**src/rtl/mem_port_arbiter_pkg.sv**
```systemverilog
// Shared types and constants for the two-port byte-memory arbiter.
package mips_mem_pkg;

    typedef enum logic [1:0] {
        IDLE = 2'd0,
        XFER = 2'd1,
        ACK  = 2'd2
    } state_e;

    typedef enum logic {
        OWN_IF = 1'b0,
        OWN_DM = 1'b1
    } owner_e;

    // Bytes moved per word transfer (one memory beat per byte).
    localparam int WORD_BYTES = 4;

    // Consecutive contended data grants allowed before fetch gets a turn.
    localparam int STREAK_MAX = 2;

endpackage

```
**src/rtl/mem_port_arbiter_if.sv**
```systemverilog
// Bundle of the fetch port, data port and shared byte-memory port.
// slave is the arbiter's view; master is the requester/memory side.
interface mem_port_arbiter_if #(
    parameter int ADDR_W = 8
);
    logic              if_req;
    logic [ADDR_W-1:0] if_addr;
    logic              if_ack;
    logic [31:0]       if_rdata;

    logic              dm_req;
    logic              dm_we;
    logic [ADDR_W-1:0] dm_addr;
    logic [31:0]       dm_wdata;
    logic              dm_ack;
    logic [31:0]       dm_rdata;

    logic [ADDR_W-1:0] mem_addr;
    logic              mem_we;
    logic [7:0]        mem_wdata;
    logic [7:0]        mem_rdata;

    logic              busy;

    modport slave (
        input  if_req, if_addr, dm_req, dm_we, dm_addr, dm_wdata, mem_rdata,
        output if_ack, if_rdata, dm_ack, dm_rdata, mem_addr, mem_we, mem_wdata, busy
    );

    modport master (
        output if_req, if_addr, dm_req, dm_we, dm_addr, dm_wdata, mem_rdata,
        input  if_ack, if_rdata, dm_ack, dm_rdata, mem_addr, mem_we, mem_wdata, busy
    );

endinterface

```
**src/rtl/mem_port_arbiter.sv**
```systemverilog
// Arbitrates a fetch port and a data port onto one byte-wide memory,
// moving one big-endian 32-bit word per grant as four byte beats.
//
//   state | meaning
//   IDLE  | waiting; arbitrates and latches the winning request
//   XFER  | one byte beat per cycle, beat 0 carries bits 31:24
//   ACK   | transfer done; owner's ack/rdata registered on leaving
//
// The ack is registered, so it is seen in the cycle after ACK (back in
// IDLE). A requester that drops its request on seeing the ack is not
// re-sampled, and a requester that keeps it high is served again at once.
module mem_port_arbiter #(
    parameter int ADDR_W     = 8,
    parameter int WORD_BYTES = 4
) (
    input  logic              clk,
    input  logic              reset,
    mem_port_arbiter_if.slave bus
);
    import mips_mem_pkg::*;

    localparam int BEAT_W = $clog2(WORD_BYTES);

    localparam logic [1:0]        S_IDLE     = IDLE;
    localparam logic [1:0]        S_XFER     = XFER;
    localparam logic [1:0]        S_ACK      = ACK;
    localparam logic [BEAT_W-1:0] LAST_BEAT  = BEAT_W'(WORD_BYTES - 1);
    localparam logic [1:0]        STREAK_SAT = 2'(STREAK_MAX);

    logic [1:0]        state_q,    state_d;
    logic [BEAT_W-1:0] beat_q,     beat_d;
    owner_e            owner_q,    owner_d;
    logic              we_q,       we_d;
    logic [ADDR_W-1:0] addr_q,     addr_d;
    logic [31:0]       wdata_q,    wdata_d;
    logic [31:0]       rdata_q,    rdata_d;
    logic [1:0]        streak_q,   streak_d;
    logic              if_ack_q,   if_ack_d;
    logic              dm_ack_q,   dm_ack_d;
    logic [31:0]       if_rdata_q, if_rdata_d;
    logic [31:0]       dm_rdata_q, dm_rdata_d;

    logic [BEAT_W-1:0] byte_sel;
    logic [31:0]       wdata_shift;

    // Next-state: arbitration in IDLE, beat sequencing in XFER, completion in ACK.
    always_comb begin
        state_d    = state_q;
        beat_d     = beat_q;
        owner_d    = owner_q;
        we_d       = we_q;
        addr_d     = addr_q;
        wdata_d    = wdata_q;
        rdata_d    = rdata_q;
        streak_d   = streak_q;
        if_ack_d   = 1'b0;
        dm_ack_d   = 1'b0;
        if_rdata_d = if_rdata_q;
        dm_rdata_d = dm_rdata_q;

        case (state_q)
            S_IDLE: begin
                if (bus.dm_req && !(bus.if_req && streak_q == STREAK_SAT)) begin
                    owner_d = OWN_DM;
                    addr_d  = bus.dm_addr;
                    we_d    = bus.dm_we;
                    wdata_d = bus.dm_wdata;
                    // Only a grant that actually made fetch wait counts.
                    if (bus.if_req) begin
                        streak_d = (streak_q == STREAK_SAT) ? STREAK_SAT : streak_q + 2'd1;
                    end
                    beat_d  = '0;
                    state_d = S_XFER;
                end else if (bus.if_req) begin
                    owner_d  = OWN_IF;
                    addr_d   = bus.if_addr;
                    we_d     = 1'b0;
                    wdata_d  = '0;
                    streak_d = '0;
                    beat_d   = '0;
                    state_d  = S_XFER;
                end
            end
            S_XFER: begin
                // Shift bytes in MSB-first so beat 0 ends up in bits 31:24.
                if (!we_q) begin
                    rdata_d = {rdata_q[23:0], bus.mem_rdata};
                end
                beat_d = beat_q + BEAT_W'(1);
                if (beat_q == LAST_BEAT) begin
                    state_d = S_ACK;
                end
            end
            S_ACK: begin
                state_d = S_IDLE;
                if (owner_q == OWN_IF) begin
                    if_ack_d   = 1'b1;
                    if_rdata_d = rdata_q;
                end else begin
                    dm_ack_d = 1'b1;
                    if (!we_q) begin
                        dm_rdata_d = rdata_q;
                    end
                end
            end
            default: begin
                state_d = S_IDLE;
            end
        endcase
    end

    // Memory port: driven only during XFER, zero otherwise.
    always_comb begin
        byte_sel      = LAST_BEAT - beat_q;
        wdata_shift   = wdata_q >> {byte_sel, 3'b000};
        bus.mem_addr  = '0;
        bus.mem_we    = 1'b0;
        bus.mem_wdata = '0;
        if (state_q == S_XFER) begin
            bus.mem_addr  = addr_q + ADDR_W'(beat_q);
            // A reset arriving on this edge must not commit the current byte.
            bus.mem_we    = we_q & reset;
            bus.mem_wdata = we_q ? wdata_shift[7:0] : 8'h00;
        end
    end

    // State and output registers with synchronous active-low reset.
    always_ff @(posedge clk) begin
        if (!reset) begin
            state_q    <= S_IDLE;
            beat_q     <= '0;
            owner_q    <= OWN_IF;
            we_q       <= 1'b0;
            addr_q     <= '0;
            wdata_q    <= '0;
            rdata_q    <= '0;
            streak_q   <= '0;
            if_ack_q   <= 1'b0;
            dm_ack_q   <= 1'b0;
            if_rdata_q <= '0;
            dm_rdata_q <= '0;
        end else begin
            state_q    <= state_d;
            beat_q     <= beat_d;
            owner_q    <= owner_d;
            we_q       <= we_d;
            addr_q     <= addr_d;
            wdata_q    <= wdata_d;
            rdata_q    <= rdata_d;
            streak_q   <= streak_d;
            if_ack_q   <= if_ack_d;
            dm_ack_q   <= dm_ack_d;
            if_rdata_q <= if_rdata_d;
            dm_rdata_q <= dm_rdata_d;
        end
    end

    assign bus.busy     = (state_q != S_IDLE);
    assign bus.if_ack   = if_ack_q;
    assign bus.dm_ack   = dm_ack_q;
    assign bus.if_rdata = if_rdata_q;
    assign bus.dm_rdata = dm_rdata_q;

endmodule

```
**src/flat_wrapper.sv**
```systemverilog
// flat-port wrapper written by rule: the top's interface ports become plain ports
module mem_port_arbiter_flat import mips_mem_pkg::*;
#(
    parameter int ADDR_W     = 8,
    parameter int WORD_BYTES = 4
)
  (clk, reset, bus_if_req, bus_if_addr, bus_dm_req, bus_dm_we, bus_dm_addr, bus_dm_wdata, bus_mem_rdata, bus_if_ack, bus_if_rdata, bus_dm_ack, bus_dm_rdata, bus_mem_addr, bus_mem_we, bus_mem_wdata, bus_busy);
  mem_port_arbiter_if #(.ADDR_W(ADDR_W)) bus_i ();
  input  logic clk;
  input  logic reset;
  input wire logic [$bits(bus_i.if_req)-1:0] bus_if_req;
  input wire logic [$bits(bus_i.if_addr)-1:0] bus_if_addr;
  input wire logic [$bits(bus_i.dm_req)-1:0] bus_dm_req;
  input wire logic [$bits(bus_i.dm_we)-1:0] bus_dm_we;
  input wire logic [$bits(bus_i.dm_addr)-1:0] bus_dm_addr;
  input wire logic [$bits(bus_i.dm_wdata)-1:0] bus_dm_wdata;
  input wire logic [$bits(bus_i.mem_rdata)-1:0] bus_mem_rdata;
  output wire logic [$bits(bus_i.if_ack)-1:0] bus_if_ack;
  output wire logic [$bits(bus_i.if_rdata)-1:0] bus_if_rdata;
  output wire logic [$bits(bus_i.dm_ack)-1:0] bus_dm_ack;
  output wire logic [$bits(bus_i.dm_rdata)-1:0] bus_dm_rdata;
  output wire logic [$bits(bus_i.mem_addr)-1:0] bus_mem_addr;
  output wire logic [$bits(bus_i.mem_we)-1:0] bus_mem_we;
  output wire logic [$bits(bus_i.mem_wdata)-1:0] bus_mem_wdata;
  output wire logic [$bits(bus_i.busy)-1:0] bus_busy;
  assign bus_i.if_req = bus_if_req;
  assign bus_i.if_addr = bus_if_addr;
  assign bus_i.dm_req = bus_dm_req;
  assign bus_i.dm_we = bus_dm_we;
  assign bus_i.dm_addr = bus_dm_addr;
  assign bus_i.dm_wdata = bus_dm_wdata;
  assign bus_i.mem_rdata = bus_mem_rdata;
  assign bus_if_ack = bus_i.if_ack;
  assign bus_if_rdata = bus_i.if_rdata;
  assign bus_dm_ack = bus_i.dm_ack;
  assign bus_dm_rdata = bus_i.dm_rdata;
  assign bus_mem_addr = bus_i.mem_addr;
  assign bus_mem_we = bus_i.mem_we;
  assign bus_mem_wdata = bus_i.mem_wdata;
  assign bus_busy = bus_i.busy;
  mem_port_arbiter #(.ADDR_W(ADDR_W), .WORD_BYTES(WORD_BYTES)) u_core (.clk(clk), .reset(reset), .bus(bus_i));
endmodule
```
**config.mk**
```make
export PLATFORM = asap7
export DESIGN_NAME = mem_port_arbiter_flat
export DESIGN_NICKNAME = d
export VERILOG_FILES = /design/src/rtl/mem_port_arbiter_pkg.sv /design/src/rtl/mem_port_arbiter_if.sv /design/src/rtl/mem_port_arbiter.sv /design/src/flat_wrapper.sv
export SDC_FILE = /design/constraint.sdc
export NUM_CORES = 1
export LEC_CHECK = 0
export CORE_MARGIN = 1
export CORE_UTILIZATION = 62
export CORNER = TC
export CTS_CLUSTER_SIZE = 25
export DETAILED_ROUTE_END_ITERATION = 10
export DONT_BUFFER_PORTS = 1
export GPL_ROUTABILITY_DRIVEN = 0
export GPL_TIMING_DRIVEN = 0
export PLACE_DENSITY_LB_ADDON = 0.08
export SLEW_MARGIN = 0
export SYNTH_ARGS = -nofsm -noshare
export SYNTH_HDL_FRONTEND = slang
export SYNTH_SLANG_ARGS = --single-unit
```
**constraint.sdc**
```tcl
# times in ps, capacitances in fF
create_clock -name clk -period 350 [get_ports clk]
set_clock_uncertainty 5 [all_clocks]
set_input_delay 17.5 -clock clk [delete_from_list [all_inputs] [get_ports clk]]
set_output_delay 17.5 -clock clk [all_outputs]
set_load 10 [all_outputs]
```
==> flow_metrics.tcl, run 1 <==
set metrics [dict create \
    status "complete, but fails checks" \
    failed_checks "setup timing" \
    placed_cells_incl_taps 779 \
    initialDrtViolationCount 252 \
    grt_setup_unrepaired "true" \
    synthesis.area_per_instance_um2 0.130 \
    finalWorstPathRequiredPeriod_ps 380 \
    finish.cell_count_without_fillers 1054 \
    cts-root-buf "BUFx4" \
    design_power_total_mw 1.22 \
    tritoncts.num_buffers 17 \
    synthMostInstantiatedCell "DFFHQNx1" \
    grt_first_pass_wirelength_mm 3.44 \
    netSwitchingPower_uw 298 \
    drt_pre_antenna_iters 4 \
    die-area_um2 197 \
    highest_clock_rate_ghz 2.63 \
    dominantRegCellSynth "DFFHQNx1" \
    leakagePower_nw 115 \
    report.final.setup_viol 5 \
    design.final.nets 1018 \
    power.share.switching 0.245 \
    post-synth-top-area-cell "DFFHQNx1" \
    clk_pin_slew_worst_paths_ps 16 \
    grt_util_all_layers 0.139 \
    netlist-cell-type-count 27 \
    num_rows 44 \
    power_report.internal_total_uw 917 \
    ys_top_cells_by_count "DFFHQNx1, INVx1, NAND2x1, OA211x2" \
    clock_power_share 0.400 \
    gr-total-overflow 0 \
    m4_length_um 325 \
    power.sequential.fraction 0.452 \
    routed-wl-m3_mm 1.29 \
    critPathCaptureType "output pin" \
    tightestPinTransition_ps 113 \
    synthTopCellsByArea "DFFHQNx1, OA211x2, NAND2x1" \
    drt.antenna.violating_nets 0 \
    power_density_normalized_to_cell_area_nw_per_um2 10500 \
    crit_path_cell_trace "OR2x2, FAx1, INVx1, OR4x1, OR3x1, AND3x4" \
    clock_sinks 146 \
    worst_ir_drop_vdd_mv 4.11 \
    detail_route.wl_per_cell_um 2.44 \
    number_of_ports_placed_on_the_die_boundary 145 \
    antenna-diode-count 0 \
    post-place-ws_ps -14.5 \
    detailedPlacementHpwl_mm 1.40 \
    syn-cell-area_um2 89.9 \
    fillCellCount 558 \
    initial_core_util 0.631 \
    count_of_unresolved_drc_violations_after_routing 0 \
    period_share 1.09 \
    worst_hold_path_type "in -> reg" \
    worstSetupStartpointType "flop" \
    multi_input_comb_area_um2 36.7 \
    netlist_instances 691 \
    wl_m2_um 777 \
    layout-drive-gt1-share 0.501 \
    die-width_um 14.0 \
    path_max_fanout 5 \
    vias 7860 \
    asyncSetResetFlopFracSynth 0 \
    critical_path_required_ps 328 \
    finalHoldViolations 0 \
    synthesis.nets 753 \
    die_y_um 14.0 \
    fin_ws_ps -30.0 \
    cp_peak_stage_delay_ps 61 \
    tritoncts_clock_tree "built" \
    drv_slew 0 \
    synthesis.yosys.warnings 1 \
    cap_viol_max_count 0 \
    slew_headroom 0.648 \
    totalWireLength_mm 2.57 \
    setup_tns_ps -114 \
    ctsLongestPathBuffers 2 \
    largest_net_degree_at_the_start_of_global_routing 17 \
    cp_slowest_cell "DFFHQNx1" \
    htree_num_levels 4 \
    ys_seq_elements 146 \
    synth_seq_area_share 0.474 \
    layout.area.seq_um2 42.6 \
    worst_ep_arrival_time_ps 357 \
    port-buffer-count 0 \
    path_class "reg -> out" \
    comb_power_share 0.149 \
    avgViaCountPerCell 7.46 \
    synth_top_area_frac 0.474 \
    clock_latency_ps 84 \
    area_growth_pct 29.3 \
    via_count_of_the_first_global_routing_pass 6881 \
    coreArea_um2 142 \
]
==> state kept, by name, indices dropped and copies added, names as in the netlist <==
name	flops
u_core.bus.if_rdata	32
u_core.bus.dm_rdata	32
u_core.addr_q	8
u_core.owner_q	1
u_core.bus.if_ack	1
u_core.rdata_q	32
u_core.state_q	2
u_core.bus.dm_ack	1
u_core.wdata_q	32
u_core.streak_q	2
u_core.beat_q	2
u_core.we_q	1
==> metrics by stage <==
stage	util	cell area, um^2	hold WS [ps]
after global placement	0.650	92.5	19.5
after CTS	0.777	111	-35.9
after global routing	0.816	116	-1.29
after detailed placement	0.650	92.5	19.8
after floorplan	-	89.9	19.5
final	0.816	116	0.694
==> worst paths after layout <==
check / end / cells past startpoint / slack [ps] / from
setup / recovery: bus_mem_addr[7] / 6 / -30 / u_core.addr_q[0]
hold / removal: u_core.wdata_q[21] / 5 / 0.7 / bus_dm_wdata[21]
hold reg to reg: u_core.bus.dm_ack / 2 / 65 / u_core.owner_q
setup reg to reg: u_core.wdata_q[17] / 7 / 58 / u_core.state_q[0]
==> worst max-delay path, delay by kind of cell, from the launching register on <==
kind,cells,cell delay [ps]
flops,1,61
simple gates,4,160
fa+ha+maj,1,29
buf+inv,1,21
==> layout make-up <==
cell class	instances	share of cell area
buffer	50	0.0405
clock buffer	28	0.0447
clock inverter	1	0.000628
inverter	140	0.0531
multi-input combinational	353	0.316
sequential	146	0.366
tap	88	0.0221
timing repair buffer	248	0.157
==> layer usage <==
metal	up-vias	part of all wire	GRT usage
M1	2825	-	-
M2	4051	0.30	0.257
M3	776	0.50	0.311
M4	202	0.13	0.0533
M5	6	0.071	0.0537
M6	0	0.00039	0
M7	-	0	0
==> power groups by stage <==
stage | Sequential [mW] | Clock (mW) | Combinational [mW]
floorplan | 0.560 | 0 | 0.104
global placement | 0.563 | 0 | 0.116
detailed placement | 0.563 | 0 | 0.117
CTS | 0.548 | 0.481 | 0.156
global route | 0.550 | 0.499 | 0.186
finish | 0.549 | 0.486 | 0.181
==> what timing repair did <==
item                                    4_1_cts  5_1_grt
setup buffers                                 4        7
hold endpoints to repair                     61       28
endpoints found under the setup margin        7        6
gates resized for setup                      13        0
pin swaps                                     7        5
hold buffers                                164       73
==> placed cells by master (no fill, tap or decap), types with 3 or more instances in the layout <==
cell      count
AND2x2        4
AND3x1        7
AND3x4        3
AND4x1       12
AO32x1       33
BUFx10       20
BUFx12f       3
BUFx2       271
BUFx3        21
BUFx4f        6
BUFx6f        3
DFFHQNx1    146
INVx1       138
NAND2x1     114
OA211x2     114
OA21x2       14
OAI21x1       5
OR2x2        12
OR3x1        20
XOR2x2        3
==> cells by family after synthesis <==
group | Yosys count | share of synthesized area
adders and majority gates | 1 | 0.00227
and+or+nand+nor | 180 | 0.179
xor gates and xnor gates | 4 | 0.00714
buffers and inverters | 192 | 0.123
AOI/OAI and AO/OA | 168 | 0.215
DFF | 146 | 0.474
No activity file was read; power rests on OpenSTA's default activity.
==> run 2, diff against run 1 <==
- SLEW_MARGIN: 0 -> unset
- TNS_END_PERCENT: unset -> 1
==> run 2 against run 1 <==
Net effect:
- the flow still finishes with violations (setup timing)
- global-route usage down 0.064 points
- combinational power about the same
- largest cell class unchanged
- utilization increased by 0.52 points
- cell area rose by 0.64%
- sequential share of layout area decreased by 0.23 points
- via count is 0.79% higher
==> flow_metrics.tcl, run 2 (same netlist as run 1, synthesis figures left out) <==
set metrics [dict create \
    detailedPlacementHpwl_mm 1.37 \
    wl_m2_um 746 \
    totalWireLength_mm 2.62 \
    global_route.usage.m4 0.0514 \
    final_common_cell "BUFx2" \
    worst_hold_path_type "in -> reg" \
    final_cell_mix "BUFx2, DFFHQNx1, INVx1" \
    critPathCaptureType "output pin" \
    area_growth_pct 30.1 \
    cts-root-buf "BUFx4" \
    clock_sinks 146 \
    die-area_um2 197 \
    routed-wl-m3_mm 1.33 \
    avgViaCountPerCell 7.52 \
    m4_length_um 371 \
    coreArea_um2 142 \
    clk_pin_slew_worst_paths_ps 16 \
    port-buffer-count 0 \
    period_share 1.21 \
    global_route.usage.m3 0.303 \
    cap_viol_max_count 0 \
    highest_clock_rate_ghz 2.36 \
    path_class "reg -> out" \
    count_of_unresolved_drc_violations_after_routing 0 \
    finalHoldViolations 0 \
    via_count_of_the_first_global_routing_pass 6951 \
    leakagePower_nw 116 \
    num_rows 44 \
    initialDrtViolationCount 238 \
    worstSetupStartpointType "flop" \
    vias 7922 \
    placed_cell_area_um2 92.5 \
    htree_num_levels 4 \
    placed_cells_incl_taps 779 \
    number_of_ports_placed_on_the_die_boundary 145 \
    fin_ws_ps -73.4 \
    gr-usage-m2 0.267 \
    grt_most_used_layer "M3" \
    design_power_total_mw 1.26 \
    drt_pre_antenna_iters 4 \
    die_y_um 14.0 \
    finalWorstPathRequiredPeriod_ps 423 \
    path_max_fanout 5 \
    die-width_um 14.0 \
    gr-total-overflow 0 \
    slew_headroom 0.656 \
    postLayoutCellArea_um2 117 \
    worst_ep_arrival_time_ps 401 \
    worst_ir_drop_vdd_mv 3.93 \
    antenna-diode-count 0 \
    clock_latency_ps 85 \
    power_density_normalized_to_cell_area_nw_per_um2 10800 \
    critical_path_required_ps 328 \
    multi_input_comb_area_um2 36.9 \
    report.final.setup_viol 6 \
    ctsLongestPathBuffers 2 \
    setup_tns_ps -293 \
    largest_net_degree_at_the_start_of_global_routing 17 \
    tightestPinTransition_ps 110 \
    layout.area.seq_um2 42.6 \
    failed_checks "setup timing" \
    grt_setup_unrepaired "true" \
    status "complete, but fails checks" \
    initial_core_util 0.631 \
    layout-drive-gt1-share 0.501 \
    finish.cell_count_without_fillers 1053 \
    detail_route.wl_per_cell_um 2.49 \
    drt.antenna.violating_nets 0 \
    grt_util_all_layers 0.139 \
    timing.hold.ws_ps 6.40 \
    design.final.nets 1015 \
    tritoncts.num_buffers 17 \
    grt_first_pass_wirelength_mm 3.43 \
    tritoncts_clock_tree "built" \
    fillCellCount 548 \
    drv_slew 0 \
]
==> run 2: cell types whose count changed in the layout (fill, tap and decap cells not counted) <==
cell and delta:
INVx3 +3, BUFx24 +1, AND3x4 +2, BUFx12f +1, BUFx6f +1, AND3x2 -2, BUFx3 -7, BUFx10 +1
BUFx4f -1
==> run 2: critical path, cell delays in order (launching register included) <==
cell,delay (ps)
DFFHQNx1,59
BUFx6f,25
BUFx12f,16
OR2x2,25
FAx1,30
INVx1,26
OR4x1,58
OR3x1,38
AND3x4,37
==> run 2: metrics by stage <==
step	worst slack (ps)	utilization
6_report	-73.4	0.821
5_1_grt	-84.5	0.821
4_1_cts	-62.6	0.781
3_5_place_dp	-26.6	0.649
3_3_place_gp	-25.2	0.649
2_1_floorplan	-4.75	-
==> run 2: layout make-up <==
class,instances,area share
plain buffers,52,0.0438
clock buffers,27,0.0476
clock inverters,4,0.00249
inverters,140,0.0527
multi-input cells,353,0.315
flip-flops and latches,146,0.364
well taps,88,0.0219
repair buffers,243,0.152
==> run 2: path summary, 6_finish.rpt <==
kind                           start                 end  slack [ps]  cells past startpoint
setup / recovery    u_core.beat_q[0]     bus_mem_addr[7]         -73                      8
hold / removal        bus_dm_addr[0]    u_core.addr_q[0]           6                      5
setup reg to reg  u_core.streak_q[0]  u_core.wdata_q[14]          53                      7
hold reg to reg       u_core.owner_q   u_core.bus.dm_ack          65                      2
==> run 2: layer usage <==
layer / up-vias / share of wire
M1: 2821 / -
M2: 4034 / 0.29
M3: 884 / 0.51
M4: 183 / 0.14
M5: 0 / 0.065
M6: 0 / 0
M7: - / 0
==> run 2: timing repair <==
| item | in CTS | in global routing |
|---|---|---|
| hold endpoints to repair | 62 | 28 |
| cloned | 0 | 0 |
| pin swaps | 8 | 1 |
| resized for setup | 14 | 2 |
| setup endpoints to repair | 7 | 7 |
| setup buffers | 3 | 1 |
| hold buffers | 164 | 75 |
==> run 2: power by group <==
part	internal (mW)	leakage [nW]	switching (mW)
Sequential	0.527	32.4	0.0222
Combinational	0.0910	75.3	0.0917
Clock	0.333	8.65	0.199
==> run 3, diff against run 2 <==
- HOLD_SLACK_MARGIN: unset -> 12.0
==> run 3 against run 2 <==
Net effect:
- the run still ends with setup timing unresolved
- worst setup slack better by 4.6 ps
- sequential power about the same
- worst hold slack better by 8.1 ps
- first-iteration DRC count up 16%
- die area unchanged
- largest power group unchanged
- highest routed layer unchanged
==> flow_metrics.tcl, run 3 (same netlist as run 1, synthesis figures left out) <==
set metrics [dict create \
    die-width_um 14.0 \
    critPathLaunch "u_core.beat_q[0]" \
    finalHoldViolations 0 \
    drv_slew 0 \
    die_y_um 14.0 \
    detailedPlacementHpwl_mm 1.37 \
    via_count_of_the_first_global_routing_pass 6890 \
    count_of_unresolved_drc_violations_after_routing 0 \
    fin_ws_ps -68.8 \
    port-buffer-count 0 \
    worst_hold_path_type "in -> reg" \
    timing.hold.ws_ps 14.5 \
    final_cell_mix "BUFx2, DFFHQNx1, INVx1" \
    path_max_fanout 5 \
    comb_power_share 0.148 \
    report.final.setup_viol 6 \
    clock_power_share 0.419 \
    grt_setup_unrepaired "true" \
    vias 8069 \
    clock_sinks 146 \
    critical_path.endpoint "bus_mem_addr[7]" \
    area_growth_pct 31.6 \
    power_report.internal_total_uw 955 \
    clk_pin_slew_worst_paths_ps 15 \
    drt_pre_antenna_iters 5 \
    num_rows 44 \
    final_common_cell "BUFx2" \
    antenna-diode-count 0 \
    power.sequential.fraction 0.433 \
    cap_viol_max_count 0 \
    worst_ep_arrival_time_ps 396 \
    die-area_um2 197 \
    setup_tns_ps -289 \
    htree_num_levels 4 \
    layout-drive-gt1-share 0.510 \
    grt_util_all_layers 0.136 \
    design.final.nets 1033 \
    path_class "reg -> out" \
    worst_ir_drop_vdd_mv 4.57 \
    reg2reg_setup_slack_ps 46 \
    critical_path_required_ps 328 \
    critPathCaptureType "output pin" \
    initial_core_util 0.631 \
    reg2regPathDepth 8 \
    slew_headroom 0.655 \
    leakagePower_nw 118 \
    r2r_end "u_core.addr_q[0]" \
    totalWireLength_mm 2.63 \
    period_share 1.20 \
    initialDrtViolationCount 275 \
    drt.antenna.violating_nets 0 \
    highest_clock_rate_ghz 2.39 \
    failed_checks "setup timing" \
    tritoncts_clock_tree "built" \
    gr-total-overflow 0 \
    tritoncts.num_buffers 17 \
    number_of_ports_placed_on_the_die_boundary 145 \
    avgViaCountPerCell 7.53 \
    cts-root-buf "BUFx4" \
    r2r-start "u_core.state_q[0]" \
    tightestPinTransition_ps 110 \
    grt_first_pass_wirelength_mm 3.35 \
    worstSetupStartpointType "flop" \
    netSwitchingPower_uw 313 \
    coreArea_um2 142 \
    postLayoutCellArea_um2 118 \
    ctsLongestPathBuffers 2 \
    detail_route.wl_per_cell_um 2.46 \
    status "complete, but fails checks" \
    largest_net_degree_at_the_start_of_global_routing 17 \
    power.share.switching 0.247 \
    power_density_normalized_to_cell_area_nw_per_um2 10700 \
    finalWorstPathRequiredPeriod_ps 419 \
    clock_latency_ps 85 \
    placed_cell_area_um2 92.5 \
]
## run 3: cell count changes in the layout (fill, tap and decap cells not counted)
cell   before  now
BUFx2     271  289
## run 3: layout make-up
type / count / area (um^2)
Fill cell: 536 / 24.2
Inverter: 140 / 6.17
Clock buffer: 27 / 5.57
Multi-Input combinational cell: 353 / 36.9
Clock inverter: 4 / 0.292
Buffer: 52 / 5.12
Sequential cell: 146 / 42.6
Timing Repair Buffer: 261 / 19.1
Tap cell: 88 / 2.57
## run 3: power by group through the flow
stage | Clock (mW) | Combinational (mW) | Sequential [mW]
floorplan | 0 | 0.104 | 0.560
global placement | 0 | 0.115 | 0.562
detailed placement | 0 | 0.117 | 0.563
CTS | 0.524 | 0.156 | 0.548
global route | 0.542 | 0.192 | 0.549
finish | 0.530 | 0.188 | 0.549
## run 3: worst min-delay path by stage
| stage | start | to | slack [ps] | depth (start not counted) |
|---|---|---|---|---|
| after CTS | bus_dm_wdata[9] | u_core.wdata_q[9] | -36 | 3 |
| after detailed placement | bus_dm_wdata[31] | u_core.wdata_q[31] | 20 | 1 |
| after floorplan | bus_dm_wdata[0] | u_core.wdata_q[0] | 19 | 1 |
| after global routing | bus_dm_wdata[26] | u_core.wdata_q[26] | 13 | 6 |
| after global placement | bus_dm_wdata[8] | u_core.wdata_q[8] | 20 | 1 |
| final | bus_mem_rdata[3] | u_core.rdata_q[3] | 15 | 5 |
## run 3: stage by stage
| stage | utilization | power (mW) | cells | setup slack, ps |
|---|---|---|---|---|
| after floorplan | - | 0.663 | 691 | -4.75 |
| after global placement | 0.649 | 0.678 | 779 | -25.2 |
| after detailed placement | 0.649 | 0.680 | 779 | -26.6 |
| after CTS | 0.781 | 1.23 | 977 | -62.6 |
| after global routing | 0.830 | 1.28 | 1071 | -81.4 |
| final | 0.830 | 1.27 | 1071 | -68.8 |
## run 3: worst max-delay path, cell delays in order (launching register included)
cell,delay [ps]
DFFHQNx1,58
BUFx6f,25
BUFx12f,16
OR2x2,25
FAx1,32
INVx1,25
OR4x1,55
OR3x1,37
AND3x4,36
## run 3: what timing repair did
| item | CTS | global route |
|---|---|---|
| endpoints found under the hold margin | 68 | 32 |
| setup buffers | 3 | 1 |
| pin swaps | 8 | 1 |
| hold buffers | 164 | 93 |
| endpoints found under the setup margin | 7 | 7 |
| resized for setup | 14 | 2 |
## run 3: layer usage
layer	vias to the layer above	wire [um]	GRT usage
M7	-	0	0
M6	0	0	0
M5	0	162	0.0448
M4	184	373	0.0527
M3	895	1320	0.298
M2	4133	777	0.261
M1	2857	-	-
